<file path="src/rtl/cplx_pkg.sv">
`default_nettype none
// ============================================================================
// Module   : cplx_pkg
// Brief    : Shared state type, default widths and signed-add overflow check
// Revision : 1.0
// ============================================================================
package cplx_pkg;

  typedef enum logic [0:0] {
    ACCUM = 1'b0,
    HOLD  = 1'b1
  } state_t;

  localparam int IN_W_D  = 16;
  localparam int ACC_W_D = 24;

  // Operands share a sign but the result sign differs.
  function automatic logic add_ovf(input logic a_msb, input logic b_msb, input logic s_msb);
    return (a_msb == b_msb) && (s_msb != a_msb);
  endfunction

endpackage
`default_nettype wire

</file>
<file path="src/rtl/cplx_acc_add.sv">
`default_nettype none
// ============================================================================
// Module   : cplx_acc_add
// Brief    : Real/imag accumulator adders with sign extension and overflow
// Revision : 1.0
// ============================================================================
module cplx_acc_add
  import cplx_pkg::*;
#(
  parameter int IN_W  = IN_W_D,
  parameter int ACC_W = ACC_W_D
) (
  input  logic signed [ACC_W-1:0] i_acc_re,
  input  logic signed [ACC_W-1:0] i_acc_im,
  input  logic signed [IN_W-1:0]  i_in_re,
  input  logic signed [IN_W-1:0]  i_in_im,
  output logic signed [ACC_W-1:0] o_sum_re,
  output logic signed [ACC_W-1:0] o_sum_im,
  output logic                    o_ovf_re,
  output logic                    o_ovf_im
);

  logic signed [ACC_W-1:0] w_ext_re;
  logic signed [ACC_W-1:0] w_ext_im;

  assign w_ext_re = {{(ACC_W-IN_W){i_in_re[IN_W-1]}}, i_in_re};
  assign w_ext_im = {{(ACC_W-IN_W){i_in_im[IN_W-1]}}, i_in_im};

  assign o_sum_re = i_acc_re + w_ext_re;
  assign o_sum_im = i_acc_im + w_ext_im;

  assign o_ovf_re = add_ovf(i_acc_re[ACC_W-1], w_ext_re[ACC_W-1], o_sum_re[ACC_W-1]);
  assign o_ovf_im = add_ovf(i_acc_im[ACC_W-1], w_ext_im[ACC_W-1], o_sum_im[ACC_W-1]);

endmodule
`default_nettype wire

</file>
<file path="src/rtl/cplx_accum.sv">
`default_nettype none
// ============================================================================
// Module   : cplx_accum
// Brief    : Frame accumulator of complex products with valid/ready output
// Revision : 1.0
// ============================================================================
module cplx_accum
  import cplx_pkg::*;
#(
  parameter int IN_W  = IN_W_D,
  parameter int ACC_W = ACC_W_D,
  parameter int LEN   = 8
) (
  input  logic                    CLK,
  input  logic                    RST,
  input  logic                    VAL_IN,
  input  logic signed [IN_W-1:0]  REAL_IN,
  input  logic signed [IN_W-1:0]  IMAG_IN,
  output logic                    RDY_IN,
  output logic                    VAL_OUT,
  input  logic                    RDY_OUT,
  output logic signed [ACC_W-1:0] REAL_SUM,
  output logic signed [ACC_W-1:0] IMAG_SUM,
  output logic                    OVF_OUT,
  output logic [7:0]              FILL
);

  localparam logic [7:0] c_last = 8'(LEN - 1);

  state_t                  r_state;
  state_t                  w_state_nxt;
  logic signed [ACC_W-1:0] r_acc_re;
  logic signed [ACC_W-1:0] r_acc_im;
  logic [7:0]              r_fill;
  logic                    r_ovf;
  logic signed [ACC_W-1:0] r_real_sum;
  logic signed [ACC_W-1:0] r_imag_sum;
  logic                    r_ovf_out;

  logic signed [ACC_W-1:0] w_sum_re;
  logic signed [ACC_W-1:0] w_sum_im;
  logic                    w_ovf_re;
  logic                    w_ovf_im;
  logic                    w_accept;
  logic                    w_frame_done;

  cplx_acc_add #(
    .IN_W  (IN_W),
    .ACC_W (ACC_W)
  ) u_add (
    .i_acc_re (r_acc_re),
    .i_acc_im (r_acc_im),
    .i_in_re  (REAL_IN),
    .i_in_im  (IMAG_IN),
    .o_sum_re (w_sum_re),
    .o_sum_im (w_sum_im),
    .o_ovf_re (w_ovf_re),
    .o_ovf_im (w_ovf_im)
  );

  assign w_accept     = VAL_IN && RDY_IN;
  // Accumulators and FILL are zero in HOLD, so a HOLD accept starts a new frame.
  assign w_frame_done = w_accept && (r_fill == c_last);

  always_ff @(posedge CLK) begin
    if (RST) r_state <= ACCUM;
    else     r_state <= w_state_nxt;
  end

  always_comb begin
    w_state_nxt = r_state;
    case (r_state)
      ACCUM: if (w_frame_done) w_state_nxt = HOLD;
      HOLD: begin
        if (w_frame_done)  w_state_nxt = HOLD;
        else if (RDY_OUT)  w_state_nxt = ACCUM;
      end
      default: w_state_nxt = ACCUM;
    endcase
  end

  always_comb begin
    RDY_IN  = 1'b1;
    VAL_OUT = 1'b0;
    if (r_state == HOLD) begin
      RDY_IN  = RDY_OUT;
      VAL_OUT = 1'b1;
    end
  end

  always_ff @(posedge CLK) begin
    if (RST) begin
      r_acc_re   <= '0;
      r_acc_im   <= '0;
      r_fill     <= '0;
      r_ovf      <= 1'b0;
      r_real_sum <= '0;
      r_imag_sum <= '0;
      r_ovf_out  <= 1'b0;
    end else if (w_accept) begin
      if (w_frame_done) begin
        r_real_sum <= w_sum_re;
        r_imag_sum <= w_sum_im;
        r_ovf_out  <= r_ovf | w_ovf_re | w_ovf_im;
        r_acc_re   <= '0;
        r_acc_im   <= '0;
        r_fill     <= '0;
        r_ovf      <= 1'b0;
      end else begin
        r_acc_re   <= w_sum_re;
        r_acc_im   <= w_sum_im;
        r_fill     <= r_fill + 8'd1;
        r_ovf      <= r_ovf | w_ovf_re | w_ovf_im;
      end
    end
  end

  assign REAL_SUM = r_real_sum;
  assign IMAG_SUM = r_imag_sum;
  assign OVF_OUT  = r_ovf_out;
  assign FILL     = r_fill;

endmodule
`default_nettype wire

</file>
<file path="config.mk">
export PLATFORM = asap7
export DESIGN_NAME = cplx_accum
export DESIGN_NICKNAME = d
export VERILOG_FILES = /design/src/rtl/cplx_pkg.sv /design/src/rtl/cplx_acc_add.sv /design/src/rtl/cplx_accum.sv
export SDC_FILE = /design/constraint.sdc
export NUM_CORES = 1
export LEC_CHECK = 0
export ABC_AREA = 1
export BUFFER_PORTS_ARGS = -buffer_cell BUFx2_ASAP7_75t_R
export CAP_MARGIN = 20
export CORE_ASPECT_RATIO = 1.2
export CORE_MARGIN = 1.5
export CORE_UTILIZATION = 42
export CORNER = TC
export CTS_BUF_LIST = BUFx8_ASAP7_75t_R
export DETAILED_ROUTE_END_ITERATION = 8
export MAX_ROUTING_LAYER = M5
export REMOVE_ABC_BUFFERS = 1
export SYNTH_ARGS = -nofsm -noshare
export SYNTH_HDL_FRONTEND = slang
export SYNTH_SLANG_ARGS = --single-unit
</file>
<file path="constraint.sdc">
# times in ps, capacitances in fF
create_clock -name CLK -period 415 [get_ports CLK]
set_clock_uncertainty 5 [all_clocks]
set_input_delay 62.25 -clock CLK [delete_from_list [all_inputs] [get_ports CLK]]
set_output_delay 62.25 -clock CLK [all_outputs]
set_load 5 [all_outputs]
</file>
==> results of run 1 <==
## worst max-delay path, stage by stage (launching register included)
cell      delay [ps]
DFFHQNx1          59
INVx1             20
NAND2x1           19
INVx1             14
FAx1              33
NOR2x1            24
OAI21x1           27
NOR2x1            23
NOR2x1            23
INVx1             11
AO21x1            25
XOR2x2            35
AO21x1            18
AND2x2            19
## cells in the mapped netlist
cell      number
OR4x1          1
BUFx2         30
BUFx3          4
XOR2x2        59
AND4x2         1
OR3x2          1
NOR3x1         1
BUFx4f         1
AND4x1         1
OR5x1          1
INVx1        192
INVx3          1
NAND2x1       77
OR3x1          3
OA21x2        52
OAI21x1       51
MAJx2          2
AOI22x1        3
OR2x2          2
NOR2x1       110
AND2x2        65
NAND2x2        2
AND3x1        17
XNOR2x2       29
NOR2x2         2
FAx1           2
INVx2          1
OA211x2        1
AOI21x1       93
NAND3x1        1
OAI22x1        2
DFFHQNx1     107
INVx4          1
AO21x1       101
AOI211x1       1
## routing by layer
layer	vias up	GRT usage (%)
M6	0	-
M5	0	2.28
M2	4423	18.4
M4	61	1.89
M1	3336	-
M3	293	15.9
M7	-	-
## area by class of cell
cell class                 count  area [µm²]  share of cell area, %
clock buffer                   9        1.57                   1.24
clock inverter                 7        1.22                  0.965
inverter                     195        8.65                   6.81
multi-input combinational    681        72.2                   56.8
sequential                   107        31.2                   24.6
tap                          132        3.85                   3.03
timing repair buffer         108        8.31                   6.55
## power groups by stage
stage | clock [mW] | combinational, mW | sequential, mW
4_1_cts | 0.219 | 0.396 | 0.352
3_3_place_gp | 0 | 0.394 | 0.365
3_5_place_dp | 0 | 0.395 | 0.365
2_1_floorplan | 0 | 0.346 | 0.363
5_1_grt | 0.228 | 0.414 | 0.354
6_report | 0.216 | 0.394 | 0.352
## logic make-up (layout without fill, tap and decap cells)
| logic type | after synthesis | count (layout) | synth area share (%) |
|---|---|---|---|
| compound gates | 304 | 304 | 27.9 |
| xor+xnor | 88 | 88 | 12.3 |
| fa+ha+maj | 4 | 4 | 0.585 |
| buf+inv | 230 | 319 | 9.83 |
| flops | 107 | 107 | 27.2 |
| simple gates | 285 | 285 | 22.2 |
## registers in the layout, indices dropped and copies added, names as in the netlist
register	count
r_state	1
FILL	8
IMAG_SUM	24
r_ovf	1
r_acc_im	24
r_acc_re	24
OVF_OUT	1
REAL_SUM	24
## how the worst min path moves through the flow
stage | slack (ps) | cells after the start | endpoint
final | 38 | 3 | r_state
after global routing | 35 | 3 | r_state
after CTS | 35 | 3 | r_state
after detailed placement | 48 | 1 | REAL_SUM[1]
after global placement | 48 | 1 | REAL_SUM[1]
after floorplan | 46 | 1 | IMAG_SUM[1]
## metrics by stage
stage	cell area (µm²)	total power, mW	hold slack (ps)	util [%]	cells
global route	127	0.996	35.1	47.3	1239
finish	127	0.962	37.8	47.3	1239
CTS	127	0.968	35.2	47.3	1239
floorplan	112	0.708	46.4	-	983
detailed placement	124	0.760	48.4	46.2	1223
global placement	124	0.759	48.1	46.2	1223
==> flow_summary.yaml, run 1 <==
run_status:
  outcome: "complete, no violations"
worst_setup_path:
  critPathCapture: "r_acc_im[10]"
  startpoint_type: "register"
  regToRegSetupSlack_ps: 47
  r2r_start: "r_acc_im[0]"
  critPathRequiredTime_ps: 457
  r2r-end: "r_acc_im[10]"
  critical_path_class: "reg -> reg"
  setup.worst_path.start: "r_acc_im[0]"
  r2r_cells: 13
  end_kind: "register"
  critPathMaxFanout: 3
  crit_arrival_ps: 410
power_and_ir_drop:
  swShare_pct: 37.6
  leakage_nw: 112
  comb_power_share_pct: 41.0
  p_clk_share_pct: 22.4
  vdd_ir_drop_max_mv: 2.35
  p_switching_uw: 361
  p_int_uw: 600
  power_density_nw_per_um2: 7570
  seq_power_share_pct: 36.6
layout:
  final_common_cell: "INVx1"
  antenna_cells: 0
  area_delta_synth_final_pct: 10.8
  drive_gt1_share_pct: 31.2
  fin_nets: 1140
  fill_cells: 1532
  final_cell_mix: "INVx1, NOR2x1, DFFHQNx1, AO21x1, BUFx2"
sta:
  rsz0062_at_grt: "no"
  final-setup-viol-count: 0
  tns_ps: 0
  tightest_slew_ps: 169
  slew_headroom_pct: 47.0
  period_share_pct: 88.7
  timing.final.max_slew_violations: 0
  fin_ws_ps: 46.8
  max_freq_mhz: 2720
  fin_crit_ps: 368
  hold_viol_final: 0
route:
  first_pass_iters: 3
  dr_wl_m3_um: 1190
  wl_per_cell_um: 1.99
  drt-initial-drc-count: 76
  num_vias: 8113
  highest-signal-layer: "M5"
  wirelength_m2_um: 1040
  avgViaCountPerCell: 6.55
  wl_m4_um: 153
  drc_errors: 0
  routed_wirelength_um: 2460
  antenna_left: 0
clock_network:
  cts_made_buffers: 9
  worstSkewPairLatency_ps: 59
  cts_root_buf: "BUFx8"
  htreeDepth: 3
  cts_sinks: 107
  postCtsSetupRepairBufs: 0
  hold_buffers: 0
  clk_path_buf_depth: 2
  tritoncts: "built"
  cts.reportedPaths.clkPinSlew_ps: 22
  post_cts_resized: 0
place:
  pre_cts_ws_ps: 33.4
  dpl.hpwl_um: 1870
  io_buffers: 94
  gp_congestion: 0.618
grt:
  grt_pass1_vias: 7791
  overflow: 0
  grt_pass1_wl_um: 3880
  grt_start_max_net_pins: 45
  grt.total_usage_pct: 10.3
logic_synthesis:
  yosysWarningCount: 1
  synth.distinct_cells: 35
  ys_seq_area_share_pct: 27.2
  synth_top_area_share_pct: 27.2
  syn_area_um2: 115
  netlist.top_cell.by_area: "DFFHQNx1"
  synthTopCellsByArea: "DFFHQNx1, AOI21x1, NOR2x1"
  syn_avg_cell_area_um2: 0.113
  synthesis.instances: 1018
  ys_ff_latch: 107
floorplanning:
  fp.dieW_um: 18.1
  pin_count: 95
  die_h_um: 21.1
  start_util_pct: 42.7
  die_area_um2: 381
  core-area_um2: 268
  fp-row-count: 66
job:
  drv_cap: 0
min_path:
  worstHoldStart: "RDY_OUT"
  hp-class: "in -> reg"
(Power assumes the default switching activity.)
==> run 2: changes to the inputs <==
clock period = 450 ps   (was 415 ps; I/O delays follow)
==> flow_summary.yaml, run 2 (same netlist as run 1, synthesis figures left out) <==
route:
  drc_errors: 0
  avgViaCountPerCell: 6.46
  first_pass_iters: 3
  antenna_left: 0
  routed_wirelength_um: 2420
  drt-initial-drc-count: 95
  num_vias: 7970
  wl_per_cell_um: 1.96
power_and_ir_drop:
  vdd_ir_drop_max_mv: 2.29
  comb_power_share_pct: 41.1
  swShare_pct: 36.8
  p_switching_uw: 324
  seq_power_share_pct: 36.9
  p_int_uw: 556
  leakage_nw: 111
  p_clk_share_pct: 22.0
  power_uw: 880
  power_density_nw_per_um2: 6970
place:
  dpl.hpwl_um: 1840
  gp_congestion: 0.614
  dp.cells: 1218
  io_buffers: 94
floorplanning:
  die_h_um: 21.1
  start_util_pct: 42.7
  fp.dieW_um: 18.1
  fp-row-count: 66
  die_area_um2: 381
  pin_count: 95
  core-area_um2: 268
layout:
  area_delta_synth_final_pct: 10.1
  final_common_cell: "INVx1"
  drive_gt1_share_pct: 30.9
  final_cells: 1234
  final_cell_mix: "INVx1, NOR2x1, DFFHQNx1, AO21x1, BUFx2"
  antenna_cells: 0
  fin_nets: 1135
  fin_util_pct: 47.0
sta:
  slew_headroom_pct: 34.3
  period_share_pct: 85.6
  fin_crit_ps: 385
  hold_viol_final: 0
  max_freq_mhz: 2590
  rsz0062_at_grt: "no"
  tightest_slew_ps: 210
  final-setup-viol-count: 0
  timing.final.max_slew_violations: 0
clock_network:
  cts.reportedPaths.clkPinSlew_ps: 21
  clk_path_buf_depth: 2
  post_cts_resized: 0
  cts_root_buf: "BUFx8"
  tritoncts: "built"
  cts_sinks: 107
  worstSkewPairLatency_ps: 60
  cts_made_buffers: 9
  hold_buffers: 0
  htreeDepth: 3
  postCtsSetupRepairBufs: 0
worst_setup_path:
  critical_path_class: "reg -> reg"
  crit_arrival_ps: 428
  end_kind: "register"
  critPathMaxFanout: 22
  critPathRequiredTime_ps: 493
  startpoint_type: "register"
grt:
  overflow: 0
  grt_pass1_wl_um: 3860
  grt_start_max_net_pins: 45
  grt_pass1_vias: 7666
  grt.total_usage_pct: 10.2
min_path:
  hp-class: "in -> reg"
job:
  drv_cap: 0
run_status:
  outcome: "complete, no violations"
==> run 2: cell count changes in the layout (fill, tap and decap cells not counted), sizes merged <==
| cell | before | now |
|---|---|---|
| BUF | 117 | 113 |
| CKINVDC | 2 | 1 |
==> run 2: final timing paths <==
check / slack, ps / endpoint / cells past startpoint / from
setup / recovery: 65 / r_acc_re[16] / 11 / r_state
hold / removal: 44 / r_state / 3 / RDY_OUT
setup reg to reg: 65 / r_acc_re[16] / 11 / r_state
hold reg to reg: 48 / IMAG_SUM[1] / 1 / IMAG_SUM[1]
==> run 2: metrics by stage <==
stage / setup TNS (ps) / setup slack [ps] / cell area (µm²) / hold slack, ps
after floorplan: -8785 / -125 / 112 / 46.4
after global placement: 0 / 37.6 / 124 / 48.0
after detailed placement: 0 / 36.4 / 124 / 48.6
after CTS: 0 / 60.5 / 126 / 41.9
after global routing: 0 / 44.8 / 126 / 42.0
final: 0 / 64.6 / 126 / 44.2
==> run 2: worst max-delay path, cell delays in order, from the launching register on <==
cell and delay, ps:
DFFHQNx1 63, NOR2x2 24, INVx4 17, NAND2x2 32, INVx3 16, NAND2x2 18, NOR2x2 17, AND4x2 24
OR3x2 35, INVx2 60, AO21x1 35, AND2x2 20
==> run 2: final cells by class <==
| type | count | area (µm²) |
|---|---|---|
| flip-flops and latches | 107 | 31.2 |
| repair buffers | 103 | 7.81 |
| clock inverters | 6 | 0.787 |
| multi-input cells | 681 | 72.2 |
| inverters | 195 | 8.65 |
| clock buffers | 10 | 1.75 |
| fillers | 1481 | 142 |
| well taps | 132 | 3.85 |
==> run 2: layer usage <==
metal | vias to the layer above | wire, µm | share of wire [%] | global-route usage [%]
M7 | - | 0 | 0 | -
M6 | 0 | 0 | 0 | -
M5 | 0 | 81 | 3.3 | 2.37
M4 | 70 | 141 | 5.8 | 1.77
M3 | 283 | 1140 | 47 | 15.3
M2 | 4291 | 1060 | 44 | 18.8
M1 | 3326 | - | - | -
==> run 2: power groups by stage <==
stage | registers, mW | logic, mW | clock network [mW]
6_report | 0.325 | 0.362 | 0.193
3_3_place_gp | 0.337 | 0.362 | 0
5_1_grt | 0.326 | 0.380 | 0.205
2_1_floorplan | 0.334 | 0.319 | 0
4_1_cts | 0.325 | 0.364 | 0.197
3_5_place_dp | 0.337 | 0.362 | 0
==> run 3: changes to the inputs <==
CORE_ASPECT_RATIO = 1.75   (was 1.2)
SKIP_CTS_REPAIR_TIMING = 1   (was not set)
clock period = 395 ps   (was 450 ps; I/O delays follow)
==> flow_summary.yaml, run 3 (same netlist as run 1, synthesis figures left out) <==
run_status:
  outcome: "complete, no violations"
worst_setup_path:
  crit_slowest_cell: "DFFHQNx1"
  startpoint_type: "register"
  slowest_delay_ps: 59
  critical_path_class: "reg -> reg"
  crit_arrival_ps: 412
  critPathMaxFanout: 3
  r2r_start: "r_acc_re[0]"
  setup.worst_path.start: "r_acc_re[0]"
  end_kind: "register"
  crit_chain: "INVx1, NAND2x1, INVx1, FAx1, NOR2x1, OAI21x1, NOR2x1, NOR2x1, OAI21x1, XOR2x2, NOR2x1, AO21x1, AND2x2"
  critPathRequiredTime_ps: 445
  crit_path_frequent_cell: "NOR2x1"
grt:
  grt.total_usage_pct: 10.7
  busiest_layer: "M3"
  overflow: 0
  grt_pass1_vias: 7995
  grtUsagem3_pct: 19.8
  use_m4_pct: 2.22
  grt_use_m2_pct: 14.9
  grt_pass1_wl_um: 4000
  grt_start_max_net_pins: 45
layout:
  final_cells: 1273
  final_cell_mix: "INVx1, NOR2x1, DFFHQNx1, AO21x1, BUFx2"
  antenna_cells: 0
  final_common_cell: "INVx1"
  fin_nets: 1146
  drive_gt1_share_pct: 31.4
  fill_cells: 1583
  area_delta_synth_final_pct: 11.3
  multiInputGateArea_um2: 72.2
  regArea_um2: 31.2
  fin_util_pct: 47.4
power_and_ir_drop:
  seq_power_share_pct: 37.0
  p_int_uw: 628
  p_clk_share_pct: 21.2
  swShare_pct: 37.2
  power_density_nw_per_um2: 7830
  power_uw: 1000
  comb_power_share_pct: 41.8
  vdd_ir_drop_max_mv: 2.41
  leakage_nw: 113
  p_switching_uw: 372
route:
  drc_errors: 0
  drt-initial-drc-count: 83
  routed_wirelength_um: 2560
  first_pass_iters: 4
  avgViaCountPerCell: 6.24
  dr_wl_m3_um: 1450
  num_vias: 7947
  antenna_left: 0
  wirelength_m2_um: 887
  wl_m4_um: 139
  wl_per_cell_um: 2.01
sta:
  period_share_pct: 91.6
  fin_crit_ps: 362
  slew_headroom_pct: 52.5
  final-setup-viol-count: 0
  tightest_slew_ps: 152
  timing.final.max_slew_violations: 0
  max_freq_mhz: 2760
  hold_viol_final: 0
  rsz0062_at_grt: "no"
place:
  dp.cells: 1257
  gp_congestion: 0.568
  io_buffers: 94
  dpl.hpwl_um: 2030
min_path:
  worstHoldStart: "VAL_IN"
  hp-class: "in -> reg"
clock_network:
  cts_sinks: 107
  htreeDepth: 3
  clk_path_buf_depth: 2
  cts_root_buf: "BUFx8"
  cts_made_buffers: 9
  worstSkewPairLatency_ps: 60
  tritoncts: "built"
  cts.reportedPaths.clkPinSlew_ps: 20
floorplanning:
  die_h_um: 24.9
  start_util_pct: 42.5
  core-area_um2: 269
  die_area_um2: 385
  pin_count: 95
  fp-row-count: 80
  fp.dieW_um: 15.5
job:
  drv_cap: 0
-- run 3: per-stage QoR --
stage	cell area [µm²]	worst slack, ps	hold WS [ps]	TNS (ps)
3_5_place_dp	125	24.0	49.5	0
5_1_grt	128	9.93	46.0	0
3_3_place_gp	125	25.3	49.1	0
4_1_cts	128	32.5	46.2	0
2_1_floorplan	112	-178	46.4	-14001
6_report	128	33.3	48.5	0
-- run 3: final cells by class --
class	instances	area share, %
Sequential cell	107	24.4
Tap cell	160	3.66
Multi-Input combinational cell	681	56.5
Clock inverter	7	0.514
Timing Repair Buffer	114	6.83
Clock buffer	9	1.23
Inverter	195	6.77
-- run 3: layer usage --
layer	vias up	share of wire (%)
M3	240	57
M5	0	3.2
M2	4298	35
M6	0	0
M1	3348	-
M4	61	5.4
M7	-	0
-- run 3: power groups by stage --
stage	sequential, mW	clock [mW]	combinational, mW
3_3_place_gp	0.383	0	0.420
4_1_cts	0.370	0.216	0.422
5_1_grt	0.371	0.226	0.440
3_5_place_dp	0.383	0	0.420
2_1_floorplan	0.381	0	0.363
6_report	0.370	0.212	0.418
-- run 3: path summary, 6_finish.rpt --
| check | endpoint | depth (start not counted) | slack (ps) |
|---|---|---|---|
| worst min-delay path | FILL[1] | 5 | 48 |
| worst max-delay path | r_acc_re[14] | 13 | 33 |
| worst min register to register | REAL_SUM[1] | 1 | 49 |
| worst max register to register | r_acc_re[14] | 13 | 33 |
-- run 3: critical path, delay by kind of cell (launching register included) --
| family | cells | cell delay [ps] |
|---|---|---|
| and+or+nand+nor | 6 | 117 |
| buffers and inverters | 2 | 32 |
| adders and majority gates | 1 | 33 |
| xor gates and xnor gates | 1 | 41 |
| AOI/OAI and AO/OA | 3 | 69 |
| DFF | 1 | 59 |
